This design was run with modified .lib files in place of the original ASAP7 PDK's. Gate delays, capacitances and power were changed (see the excerpt below), so these are not the results of the original ASAP7. The PDK's .lef, .gds and wire RC files are unchanged.

==> config.mk <==
export PLATFORM = asap7
export DESIGN_NAME = adder_8
export DESIGN_NICKNAME = d
export VERILOG_FILES = /design/src/rtl/adder_8_pkg.sv /design/src/rtl/adder_8_full_adder.sv /design/src/rtl/adder_8.sv
export SDC_FILE = /design/constraint.sdc
export NUM_CORES = 1
export LEC_CHECK = 0
export ABC_AREA = 0
export BC_NLDM_LIB_FILES = /design/modified/asap7sc7p5t_AO_RVT_FF_nldm_211120.lib /design/modified/asap7sc7p5t_INVBUF_RVT_FF_nldm_220122.lib /design/modified/asap7sc7p5t_OA_RVT_FF_nldm_211120.lib /design/modified/asap7sc7p5t_SIMPLE_RVT_FF_nldm_211120.lib /design/modified/asap7sc7p5t_SEQ_RVT_FF_nldm_220123.lib
export BUFFER_PORTS_ARGS = -buffer_cell BUFx3_ASAP7_75t_R
export CORE_AREA = 1.2 1.2 5.3 5.5
export CORNER = BC
export CTS_CLUSTER_SIZE = 20
export DETAILED_ROUTE_END_ITERATION = 8
export DIE_AREA = 0 0 6.5 6.7
export PLACE_DENSITY_LB_ADDON = 0.25
export SYNTH_ARGS = -nofsm -noshare
export SYNTH_HDL_FRONTEND = slang
export SYNTH_SLANG_ARGS = --single-unit
==> constraint.sdc <==
# times in ps, capacitances in fF
create_clock -name clk -period 375 [get_ports clk]
set_input_delay 0 -clock clk [delete_from_list [all_inputs] [get_ports clk]]
set_output_delay 0 -clock clk [all_outputs]
set_load 1 [all_outputs]
==> src/rtl/adder_8_pkg.sv <==
// Shared width and operand type for the registered ripple-carry adder.
package adder_8_pkg;

  localparam int ADDER_WIDTH = 8;

  typedef logic [ADDER_WIDTH-1:0] operand_t;

endpackage

==> src/rtl/adder_8_full_adder.sv <==
// Single-bit full-adder cell; the top chains WIDTH of these into a ripple adder.
module full_adder (
  input  logic x,
  input  logic y,
  input  logic c,
  output logic s,
  output logic co
);

  assign s  = x ^ y ^ c;
  assign co = (x & y) | (c & (x ^ y));

endmodule

==> src/rtl/adder_8.sv <==
// Ripple-carry adder with registered sum and carry-out, one cycle of latency.
module adder_8
  import adder_8_pkg::*;
#(
  parameter int unsigned WIDTH = ADDER_WIDTH
) (
  input  logic             clk,
  input  logic             rst,
  input  logic [WIDTH-1:0] a,
  input  logic [WIDTH-1:0] b,
  input  logic             cin,
  output logic [WIDTH-1:0] sum,
  output logic             cout
);

  logic [WIDTH:0]   w_carry;
  logic [WIDTH-1:0] w_sum;
  logic [WIDTH-1:0] r_sum;
  logic             r_cout;

  assign w_carry[0] = cin;

  // Carry ripples from bit 0 upward; the final carry is the WIDTH+1-th result bit.
  for (genvar i = 0; i < WIDTH; i++) begin : g_chain
    full_adder u_fa (
      .x  (a[i]),
      .y  (b[i]),
      .c  (w_carry[i]),
      .s  (w_sum[i]),
      .co (w_carry[i+1])
    );
  end

  always_ff @(posedge clk or posedge rst) begin
    if (rst) begin
      r_sum  <= '0;
      r_cout <= 1'b0;
    end else begin
      r_sum  <= w_sum;
      r_cout <= w_carry[WIDTH];
    end
  end

  assign sum  = r_sum;
  assign cout = r_cout;

endmodule

==> asap7_excerpts/config.mk <==
# From asap7/config.mk (excerpt)
# The design's config.mk overrides what is set with ?=.
export DONT_USE_CELLS          = *x1p*_ASAP7* *xp*_ASAP7*
export DONT_USE_CELLS          += SDF* ICG*
export MIN_ROUTING_LAYER       ?= M2
export MIN_CLK_ROUTING_LAYER   ?= M4
export MAX_ROUTING_LAYER       ?= M7
==> asap7_excerpts/tech.lef <==
# From asap7/lef/asap7_tech_1x_201209.lef (excerpt)
LAYER M2
  TYPE ROUTING ;
  DIRECTION HORIZONTAL ;
  WIDTH 0.018 ;
  PITCH 0.045 0.036 ;
END M2
LAYER M3
  TYPE ROUTING ;
  DIRECTION VERTICAL ;
  PITCH 0.036 ;
  WIDTH 0.018 ;
END M3
LAYER M4
  TYPE ROUTING ;
  DIRECTION HORIZONTAL ;
  PITCH 0.048 ;
  WIDTH 0.024 ;
END M4
LAYER M5
  TYPE ROUTING ;
  DIRECTION VERTICAL ;
  PITCH 0.048 ;
  WIDTH 0.024 ;
END M5
LAYER M6
  TYPE ROUTING ;
  DIRECTION HORIZONTAL ;
  PITCH 0.064 ;
  WIDTH 0.032 ;
END M6
LAYER M7
  TYPE ROUTING ;
  DIRECTION VERTICAL ;
  PITCH 0.064 ;
  WIDTH 0.032 ;
  TYPE ROUTING ;
  DIRECTION VERTICAL ;
END M7
# From asap7/lef/asap7sc7p5t_28_R_1x_220121a.lef (excerpt)
SITE asap7sc7p5t
  CLASS CORE ;
  SIZE 0.054 BY 0.270 ;
END asap7sc7p5t
==> asap7_excerpts/setRC.tcl <==
# From asap7/setRC.tcl (excerpt)
# kohm/um and fF/um, for estimates until the routed wires are extracted.
set_layer_rc -layer M2 -resistance 4.62311E-02 -capacitance 1.84542E-01
set_layer_rc -layer M3 -resistance 3.63251E-02 -capacitance 1.53955E-01
set_layer_rc -layer M4 -resistance 2.03083E-02 -capacitance 1.89434E-01
set_layer_rc -layer M5 -resistance 1.93005E-02 -capacitance 1.71593E-01
set_layer_rc -layer M6 -resistance 1.18619E-02 -capacitance 1.76146E-01
set_layer_rc -layer M7 -resistance 1.25311E-02 -capacitance 1.47030E-01
set_wire_rc -signal -resistance 3.23151E-02 -capacitance 1.73323E-01
set_wire_rc -clock -resistance 5.13971E-02 -capacitance 1.44549E-01
==> asap7_excerpts/modified/cells.lib <==
/* modified .lib: these are not the original PDK's values */
/* Excerpt of the modified library that the flow read. It holds, for a selection of cell families,
   the type with the most total area after synthesis of the first run. It also covers part of the
   worst setup path after layout of the first run. Delay tables are given for some arcs of that
   path, cut to the rows and columns near its slews and loads. Where several tables fit an arc's
   edges, the slowest sets its delay; tables that set no delay on this path are left out. Further
   tables are examples, with their first few index points only. Units and nominal conditions, the
   same in each file, are given once. Other cells, attributes and tables are omitted. */
/* /design/modified/asap7sc7p5t_INVBUF_RVT_FF_nldm_220122.lib (modified) */
library (asap7sc7p5t_INVBUF_RVT_FF_nldm_211120) {
  delay_model : table_lookup;
  capacitive_load_unit (1,ff);
  leakage_power_unit : "1pW";
  time_unit : "1ps";
  voltage_unit : "1V";
  nom_voltage : 0.77;
  lu_table_template (delay_template_7x7_x1) {
    variable_1 : input_net_transition;
    variable_2 : total_output_net_capacitance;
  }
  power_lut_template (power_template_7x7_x1) {
    variable_1 : input_transition_time;
    variable_2 : total_output_net_capacitance;
  }
  cell (BUFx2_ASAP7_75t_R) {
    area : 0.0729;
    pin (Y) {
      direction : output;
      function : "A";
      timing () {
        related_pin : "A";
        timing_sense : positive_unate;
        timing_type : combinational;
        cell_fall (delay_template_7x7_x1) {
          index_1 ("5, 10, 20");
          index_2 ("1.44, 2.88");
          values ( \
            "11.3858, 13.2647", \
            "12.778, 14.6583", \
            "15.4348, 17.3225" \
          );
        }
      }
    }
    pin (A) {
      direction : input;
      capacitance : 0.427011;
      rise_capacitance : 0.427011;
      fall_capacitance : 0.426762;
    }
  }
  cell (BUFx3_ASAP7_75t_R) {
    area : 0.08748;
    pin (Y) {
      direction : output;
      function : "A";
      timing () {
        related_pin : "A";
        timing_sense : positive_unate;
        timing_type : combinational;
        cell_fall (delay_template_7x7_x1) {
          index_1 ("5, 10");
          index_2 ("1.44, 2.88");
          values ( \
            "10.349, 11.7178", \
            "11.7208, 13.0907" \
          );
        }
      }
    }
    pin (A) {
      direction : input;
      capacitance : 0.5132;
      rise_capacitance : 0.513091;
      fall_capacitance : 0.5132;
    }
  }
  cell (INVx2_ASAP7_75t_R) {
    area : 0.05832;
    leakage_power () {
      value : 44.358;
    }
    pin (Y) {
      direction : output;
      function : "!A";
      timing () {
        related_pin : "A";
        timing_sense : negative_unate;
        timing_type : combinational;
        cell_rise (delay_template_7x7_x1) {
          index_1 ("5, 10");
          index_2 ("1.44, 2.88, 5.76");
          values ( \
            "4.05966, 5.67315, 8.88399", \
            "5.21028, 7.07929, 10.2342" \
          );
        }
        cell_fall (delay_template_7x7_x1) {
          index_1 ("20, 40");
          index_2 ("1.44, 2.88");
          values ( \
            "5.83311, 8.17189", \
            "7.32037, 10.4811" \
          );
        }
      }
      internal_power () {
        related_pin : "A";
        rise_power (power_template_7x7_x1) {
          index_1 ("5, 10");
          index_2 ("1.44, 2.88");
          values ( \
            "0.409428, 0.421193", \
            "0.39176, 0.402097" \
          );
        }
      }
    }
    pin (A) {
      direction : input;
      capacitance : 1.49211;
      rise_capacitance : 1.49102;
      fall_capacitance : 1.49211;
    }
  }
}
/* /design/modified/asap7sc7p5t_SIMPLE_RVT_FF_nldm_211120.lib (modified) */
library (asap7sc7p5t_SIMPLE_RVT_FF_nldm_250407) {
  lu_table_template (delay_template_7x7) {
    variable_1 : input_net_transition;
    variable_2 : total_output_net_capacitance;
  }
  power_lut_template (power_template_7x7) {
    variable_1 : input_transition_time;
    variable_2 : total_output_net_capacitance;
  }
  cell (FAx1_ASAP7_75t_R) {
    area : 0.20412;
    cell_leakage_power : 100.347;
    leakage_power () {
      value : 100.347;
    }
    pin (CON) {
      direction : output;
      function : "(!A * !B) + (!A * !CI) + (!B * !CI)";
      timing () {
        related_pin : "CI";
        timing_sense : negative_unate;
        timing_type : combinational;
        when : "(!A * B)";
        cell_rise (delay_template_7x7) {
          index_1 ("5, 10");
          index_2 ("1.44, 2.88, 5.76");
          values ( \
            "12.1499, 17.4497, 27.9044", \
            "13.1653, 18.5032, 28.9911" \
          );
        }
      }
      internal_power () {
        related_pin : "CI";
        rise_power (power_template_7x7) {
          index_1 ("5, 10");
          index_2 ("0.72, 1.44, 2.88");
          values ( \
            "0.958453, 0.965054, 0.969916", \
            "0.944348, 0.9547, 0.96364" \
          );
        }
      }
    }
    pin (SN) {
      direction : output;
      function : "(A * B * !CI) + (A * !B * CI) + (!A * B * CI) + (!A * !B * !CI)";
    }
    pin (A) {
      direction : input;
      capacitance : 2.26804;
      rise_capacitance : 2.26804;
      fall_capacitance : 2.26595;
    }
    pin (B) {
      direction : input;
      capacitance : 2.4886;
      rise_capacitance : 2.48497;
      fall_capacitance : 2.4886;
    }
    pin (CI) {
      direction : input;
      capacitance : 1.83293;
      rise_capacitance : 1.83043;
      fall_capacitance : 1.83293;
    }
  }
  cell (TIEHIx1_ASAP7_75t_R) {
    area : 0.04374;
    cell_leakage_power : 0.769713;
    leakage_power () {
      value : 0.769713;
    }
    pin (H) {
      direction : output;
      function : "1";
    }
  }
}
/* /design/modified/asap7sc7p5t_SEQ_RVT_FF_nldm_220123.lib (modified) */
library (asap7sc7p5t_SEQ_RVT_FF_nldm_220123) {
  lu_table_template (delay_template_7x7) {
    variable_1 : input_net_transition;
    variable_2 : total_output_net_capacitance;
  }
  power_lut_template (passive_power_template_7x1) {
    variable_1 : input_transition_time;
  }
  cell (DFFASRHQNx1_ASAP7_75t_R) {
    area : 0.37908;
    leakage_power () {
      value : 169.697;
    }
    pin (QN) {
      direction : output;
      function : "IQN";
      timing () {
        related_pin : "CLK";
        timing_sense : non_unate;
        timing_type : rising_edge;
        cell_rise (delay_template_7x7) {
          index_1 ("5, 10");
          index_2 ("0.72, 1.44, 2.88");
          values ( \
            "22.9052, 25.095, 28.7093", \
            "23.8446, 26.0406, 29.6567" \
          );
        }
      }
    }
    pin (CLK) {
      direction : input;
      capacitance : 0.503152;
      rise_capacitance : 0.503152;
      fall_capacitance : 0.502958;
      internal_power () {
        when : "(!D * !RESETN * !SETN * !QN)";
        rise_power (passive_power_template_7x1) {
          index_1 ("5, 10, 20");
          values ( \
            "0.665655, 0.656023, 0.646694" \
          );
        }
      }
    }
    pin (D) {
      direction : input;
      capacitance : 0.623429;
      rise_capacitance : 0.623429;
      fall_capacitance : 0.620511;
    }
    pin (RESETN) {
      direction : input;
      capacitance : 0.802909;
      rise_capacitance : 0.802909;
      fall_capacitance : 0.800303;
    }
    pin (SETN) {
      direction : input;
      capacitance : 1.16446;
      rise_capacitance : 1.16211;
      fall_capacitance : 1.16446;
    }
    ff (IQN,IQNN) {
      clear : "!SETN";
      clocked_on : "CLK";
      next_state : "!D";
      preset : "!RESETN";
    }
  }
}
# results with the modified .lib
; ---- The excerpt's cells in the synthesized netlist of the first run
[synth_cells_by_type]
columns = cell, n, area_um2
row1 = DFFASRHQNx1, 9, 3.412
row2 = FAx1, 8, 1.633
row3 = INVx2, 26, 1.516
row4 = TIEHIx1, 1, 0.044
row5 = total, 44, 6.605

; ---- Cell delays on the worst setup path of the routed design of the first run
; Extracted parasitics: loads include the wires, and delays are computed at the effective capacitance, not at the whole load.
[layout_launch]
kind = input to register
port_arrival_ps = 0.0
[layout_arcs]
columns = cell, arc, edges, wire_delay_in_ps, input_slew_ps, output_load_fF, cell_delay_ps, t_out_ps
row1 = BUFx2, A->Y, fall->fall, 0.0, 0.1, 0.53, 8.8, 8.9
row2 = BUFx3, A->Y, fall->fall, 0.0, 4.0, 1.87, 10.4, 19.3
row3 = FAx1, CI->CON, fall->rise, 0.1, 5.6, 1.52, 12.5, 32.0
row4 = INVx2, A->Y, rise->fall, 0.1, 22.4, 1.93, 6.8, 38.8
row5 = FAx1, CI->CON, fall->rise, 0.1, 8.5, 1.52, 13.1, 52.1
row6 = INVx2, A->Y, rise->fall, 0.1, 22.5, 1.88, 6.7, 58.9
row7 = FAx1, CI->CON, fall->rise, 0.1, 8.4, 1.52, 13.1, 72.1
row8 = INVx2, A->Y, rise->fall, 0.1, 22.5, 1.87, 6.7, 78.9
row9 = FAx1, CI->CON, fall->rise, 0.1, 8.4, 1.52, 13.1, 92.1
row10 = INVx2, A->Y, rise->fall, 0.1, 22.5, 1.86, 6.7, 98.9
row11 = FAx1, CI->CON, fall->rise, 0.1, 8.3, 1.56, 13.3, 112.3
row12 = INVx2, A->Y, rise->fall, 0.1, 22.8, 1.88, 6.7, 119.1
row13 = FAx1, CI->CON, fall->rise, 0.1, 8.4, 1.56, 13.3, 132.5
row14 = INVx2, A->Y, rise->fall, 0.1, 22.7, 1.93, 6.8, 139.4
row15 = FAx1, CI->CON, fall->rise, 0.1, 8.6, 1.64, 13.6, 153.1
row16 = INVx2, A->Y, rise->fall, 0.1, 23.3, 2.06, 7.0, 160.2
row17 = FAx1, CI->CON, fall->rise, 0.3, 9.1, 1.81, 14.3, 174.7
row18 = FAx1, CON->SN, rise->fall, 0.0, 24.7, 0.61, 7.8, 182.5
row19 = BUFx2, A->Y, fall->fall, 0.0, 12.4, 1.53, 13.5, 196.1
row20 = INVx2, A->Y, fall->rise, 0.1, 6.2, 0.72, 3.5, 199.7
[layout_capture]
arrival_time_ps = 199.7
required_time_ps = 388.9
path_slack_ps = 189.2

# results with the modified .lib
==> summary.txt, run 1 <==
Setup path
  • Worst path max stage delay: 22 ps
  • Critical Path RT: 389 ps
  • CP max-delay cell: FAx1
  • CP Buf/Inv Count: 11
  • Arr. time, crit path: 200 ps
  • Critical path endpoint category: register
  • Crit-path leading delay family: adder cells
  • WS Path Type: input pin to register
  • CP Max Fanout: 1
  • CP Cell Sequence: BUFx2 -> BUFx3 -> FAx1 -> INVx2 -> FAx1 -> INVx2 -> FAx1 -> INVx2 -> FAx1 -> INVx2 -> FAx1 -> INVx2 -> FAx1 -> INVx2 -> FAx1 -> INVx2 -> FAx1 -> BUFx2 -> INVx2
  • Setup crit start kind: input pin

Drt
  • DRT iter0 DRCs: 6
  • Vias per cell: 3.59
  • DR vias: 474
  • Final wirelength: 113 microns
  • M2 Routed Length: 29 microns
  • Top layer in use: M5
  • Total iterations of the first detailed-routing run: 2
  • Number of nets with antenna violations after routing: 0
  • M3 wire len: 51 microns
  • M4 wire length: 9 microns
  • Drt wl/cell: 0.856 microns
  • Drc violations: 0

Logic synthesis
  • Mapped cell area: 6.61 sq um
  • Dominant cells by area after synthesis: DFFASRHQNx1 52%, FAx1 25%, INVx2 23%, TIEHIx1 0.66%
  • Sequential-to-total area share from yosys stat: 51.7%
  • #FFs+latches synth: 9
  • Synth top area share: 51.7%
  • Syn Area/Cell: 0.150 sq um
  • Unique cell type count in the Yosys netlist: 4
  • Yosys warns: 1
  • Syn Inst Count: 44
  • Cell taking the most area after synthesis: DFFASRHQNx1

Job
  • MaxCap Viol Count: 0

Floorplanning
  • I/O Pins: 28
  • CORE AREA: 16.4 sq um
  • Die height: 6.70 microns
  • Site Rows: 15
  • Initial Util: 40.3%
  • Die area: 43.6 sq um
  • Die width: 6.50 microns

STA
  • Tcrit/Tclk final: 49.5%
  • Final worst path period need: 186 ps
  • Slew Limit Headroom: 92.3%
  • Fmax: 5380 MHz
  • RSZ-0062 raised after global routing: no
  • Final hold vios: 0
  • Final setup vio count: 0
  • Slew Viols, Final: 0
  • Worst-Margin Slew: 24.7 ps
  • Setup TNS: 0 ps

Hold path
  • Worst Hold Path Cells: 4
  • Hold Crit Endpoint: sum[0]
  • Worst min-delay path class: input pin to register
  • Min-delay src: a[0]

Placement
  • Routability Congestion: 0.464
  • Post-detail-place hpwl: 94.3 microns
  • Port bufs: 27

CTS
  • H-tree depth: 1
  • # clock sinks: 9
  • CTS tree: built
  • CTS Buf Count: 3
  • Buffer levels on the longest clock path: 2
  • Clk slew on worst S/H paths: 10 ps
  • Root buffer cell: BUFx2
  • Post_cts resized: 0

Power and ir drop
  • Comb pwr share: 35.2%
  • Clock share of power: 19.6%
  • P_sw: 35.1 uW
  • Switching Fraction: 18.8%
  • Max IR drop VDD: 3.81 mV
  • Leakage: 5.12 nW
  • Pwr dens: 15700 nW/um^2
  • Flop pwr share: 45.1%
  • Pint: 152 uW

Finish
  • NumNets Final: 130
  • N_diodes: 0
  • Final Util: 72.4%
  • Fraction of layout cells with a size suffix above 1: 74.5%
  • Area grow syn2layout: 79.9%

Status
  • Outcome: finished, final reports clean

Global route
  • GRT Resource Usage Total: 4.24%
  • Vias in the first global route: 580
  • Overflow after GRT: 0
  • Largest net degree at the start of global routing: 10
  • Global-route wire length before repair: 215 microns
[worst max path at each step]
stage / to / cells past startpoint / start / slack, ps
floorplan: sum[7] / 16 / b[0] / 198
global placement: sum[7] / 17 / b[0] / 182
detailed placement: sum[7] / 17 / b[0] / 180
CTS: sum[7] / 19 / cin / 191
global route: sum[7] / 19 / cin / 180
finish: sum[7] / 19 / cin / 189
[cells by family (layout without fill, tap and decap cells)]
logic type	Yosys count	count (layout)	share of synthesized area, %
adders and majority gates	8	8	24.7
buffers and inverters	26	76	23.0
DFF	9	9	51.7
other	1	9	0.662
[cells in the final DEF, fill, tap and decap left out]
master       count
INVx2           26
DFFASRHQNx1      9
FAx1             8
TIEHIx1          9
BUFx3           28
BUFx2           22
[what timing repair did]
| action | in CTS | in global routing |
|---|---|---|
| endpoints found under the hold margin | 18 | 0 |
| setup buffers | 0 | 0 |
| hold buffers | 19 | 0 |
[synthesized netlist by cell type, drive strengths merged]
| cell | instances |
|---|---|
| DFFASRHQN | 9 |
| FA | 8 |
| INV | 26 |
| TIEHI | 1 |
[power by group through the flow]
stage	Combinational, mW	Clock, mW	Sequential, mW
after floorplan	0.0257	0	0.0854
after global placement	0.0530	0	0.0855
after detailed placement	0.0532	0	0.0856
after CTS	0.0661	0.0372	0.0844
after global routing	0.0691	0.0384	0.0845
final	0.0658	0.0367	0.0843
[metal layers]
| metal | vias up | track usage [%] |
|---|---|---|
| M1 | 195 | - |
| M2 | 225 | 5.86 |
| M3 | 34 | 8.08 |
| M4 | 20 | 1.65 |
| M5 | 0 | 5.86 |
| M6 | 0 | 0 |
| M7 | - | 0 |
[cell type report]
cell class                 count  area, sq um
inverter                      26         1.52
clock buffer                   4        0.306
fill                         101         4.52
timing repair buffer          46         3.75
tie                            9        0.394
sequential                     9         3.41
tap                           30        0.875
multi-input combinational      8         1.63
[sequential cells by signal (all words and copies together) (netlist names)]
| register | cells |
|---|---|
| sum | 8 |
| cout | 1 |
[through the flow]
step / setup slack [ps] / std cells / total power, mW / area, sq um / hold WS (ps)
2_1_floorplan: 198 / 52 / 0.111 / 6.95 / -1.07
5_1_grt: 180 / 132 / 0.192 / 11.9 / 1.02
3_3_place_gp: 182 / 109 / 0.138 / 10.2 / 10.8
6_report: 189 / 132 / 0.187 / 11.9 / 0.892
3_5_place_dp: 180 / 109 / 0.139 / 10.2 / 11.1
4_1_cts: 191 / 132 / 0.188 / 11.9 / 0.443
Note: power is estimated with default switching activity, not from simulation.
==> inputs of run 2 (changes only) <==
CORE_AREA = default   (was 1.2 1.2 5.3 5.5)
CORE_MARGIN = 1.2   (was default)
CORE_UTILIZATION = 39   (was default)
DIE_AREA = default   (was 0 0 6.5 6.7)
clock period = 157 ps   (was 375 ps; I/O delays follow)
# results with the modified .lib
==> run 2 against run 1 <==
Effect of this change:
- the flow now finishes with violations (negative setup slack)
- non-clock buffer count shrank 2
- first-iteration DRC count rose by 83%
- worst hold slack better by 0.52 ps
- clock power is 140% higher
- largest cell class unchanged
==> summary.txt, run 2 (same netlist as run 1, synthesis figures left out) <==
Drt
  • Total iterations of the first detailed-routing run: 2
  • Number of nets with antenna violations after routing: 0
  • Final wirelength: 110 microns
  • Drt wl/cell: 0.859 microns
  • Drc violations: 0
  • DR vias: 456
  • DRT iter0 DRCs: 11
  • Vias per cell: 3.56

STA
  • Slew Limit Headroom: 90.7%
  • RSZ-0062 raised after global routing: yes
  • Worst-Margin Slew: 29.8 ps
  • Final worst path period need: 173 ps
  • Slew Viols, Final: 0
  • Setup TNS: -15.7 ps
  • Fmax: 5790 MHz
  • Tcrit/Tclk final: 110%
  • Final setup vio count: 1
  • Final worst setup slack: -15.7 ps
  • Final hold vios: 0

Global route
  • Vias in the first global route: 509
  • Overflow after GRT: 0
  • Largest net degree at the start of global routing: 10
  • Global-route wire length before repair: 201 microns
  • GRT Resource Usage Total: 3.89%

Floorplanning
  • Die area: 42.4 sq um
  • I/O Pins: 28
  • CORE AREA: 15.3 sq um
  • Initial Util: 43.1%
  • Die width: 6.52 microns
  • Site Rows: 14
  • Die height: 6.52 microns

Setup path
  • Critical path endpoint category: register
  • WS Path Type: input pin to register
  • CP Max Fanout: 1
  • Critical Path RT: 170 ps
  • Setup crit start kind: input pin
  • Arr. time, crit path: 186 ps

Status
  • Failing checks: negative setup slack
  • Outcome: finished with violations

CTS
  • # clock sinks: 9
  • Clk slew on worst S/H paths: 10 ps
  • Buffer levels on the longest clock path: 2
  • H-tree depth: 1
  • Root buffer cell: BUFx2
  • CTS Buf Count: 3
  • CTS tree: built
  • Post-CTS setup buffer count: 0

Placement
  • Routability Congestion: 0.465
  • Port bufs: 27
  • Placed Area: 10.1 sq um
  • Post-detail-place hpwl: 95.8 microns
  • Placed Cells: 107

Power and ir drop
  • Post-layout power: 446 uW
  • Leakage: 5.32 nW
  • Max IR drop VDD: 8.84 mV
  • Pwr dens: 37300 nW/um^2

Finish
  • Most frequent cells in the layout: 26 x INVx2, 25 x BUFx3, 20 x BUFx2, 9 x DFFASRHQNx1, 9 x TIEHIx1
  • N_diodes: 0
  • Post-route cell area: 11.9 sq um
  • NumNets Final: 128
  • Final Util: 78.0%
  • Area grow syn2layout: 80.8%
  • Non-Filler Instances: 128
  • Commonest non-fill, non-tap cell in the layout: INVx2
  • Fraction of layout cells with a size suffix above 1: 74.0%
  • Max reg flops: 8

Job
  • MaxCap Viol Count: 0

Hold path
  • Worst min-delay path class: input pin to register
==> run 2: cell types whose count changed in the layout (fill, tap and decap cells not counted), sizes merged <==
cell / previous run / this run
BUF: 50 / 48
==> run 2: critical path, stage by stage <==
cell,delay [ps]
BUFx12f,8
FAx1,14
INVx2,7
FAx1,13
INVx2,7
FAx1,14
INVx2,7
FAx1,13
INVx2,7
FAx1,13
INVx2,7
FAx1,13
INVx2,7
FAx1,13
INVx2,7
FAx1,28
INVx2,6
==> run 2: through the flow <==
step / setup WS (ps) / hold WS [ps]
after global routing: -23.4 / 2.10
after global placement: -35.8 / 10.9
final: -15.7 / 1.41
after floorplan: -20.4 / -1.07
after CTS: -14.1 / 1.50
after detailed placement: -38.4 / 11.2
==> run 2: path summary, 6_finish.rpt <==
kind                       start  endpoint  slack [ps]  cells past startpoint
max in group asynchronous    rst      cout         146                      4
worst min-delay path        b[4]    sum[4]           1                      4
worst max-delay path        b[0]    sum[7]         -16                     17
min in group asynchronous    rst    sum[0]           2                      4
==> run 2: layout make-up <==
| type | instances | area, sq um |
|---|---|---|
| repair buffers | 44 | 3.86 |
| flip-flops and latches | 9 | 3.41 |
| fillers | 83 | 3.37 |
| multi-input cells | 8 | 1.63 |
| inverters | 26 | 1.52 |
| well taps | 28 | 0.816 |
| tie cells | 9 | 0.394 |
| clock buffers | 4 | 0.306 |
==> run 2: layer usage <==
| layer | vias up | global-route usage, % | wire length, microns |
|---|---|---|---|
| M7 | - | 0 | 0 |
| M2 | 212 | 6.53 | 33 |
| M1 | 191 | - | - |
| M5 | 0 | 4.51 | 16 |
| M4 | 16 | 1.50 | 9 |
| M3 | 37 | 7.00 | 50 |
| M6 | 0 | 0 | 0 |
==> run 2: power by group <==
part,internal [mW],switching [mW]
clock,0.0615,0.0261
sequential,0.192,0.00931
combinational,0.109,0.0480
total,0.362,0.0835
==> run 2: timing repair <==
item                       in CTS  in global routing
hold buffers                   17                  0
setup endpoints to repair       1                  2
hold endpoints to repair       18                  0
resized for setup               6                  0
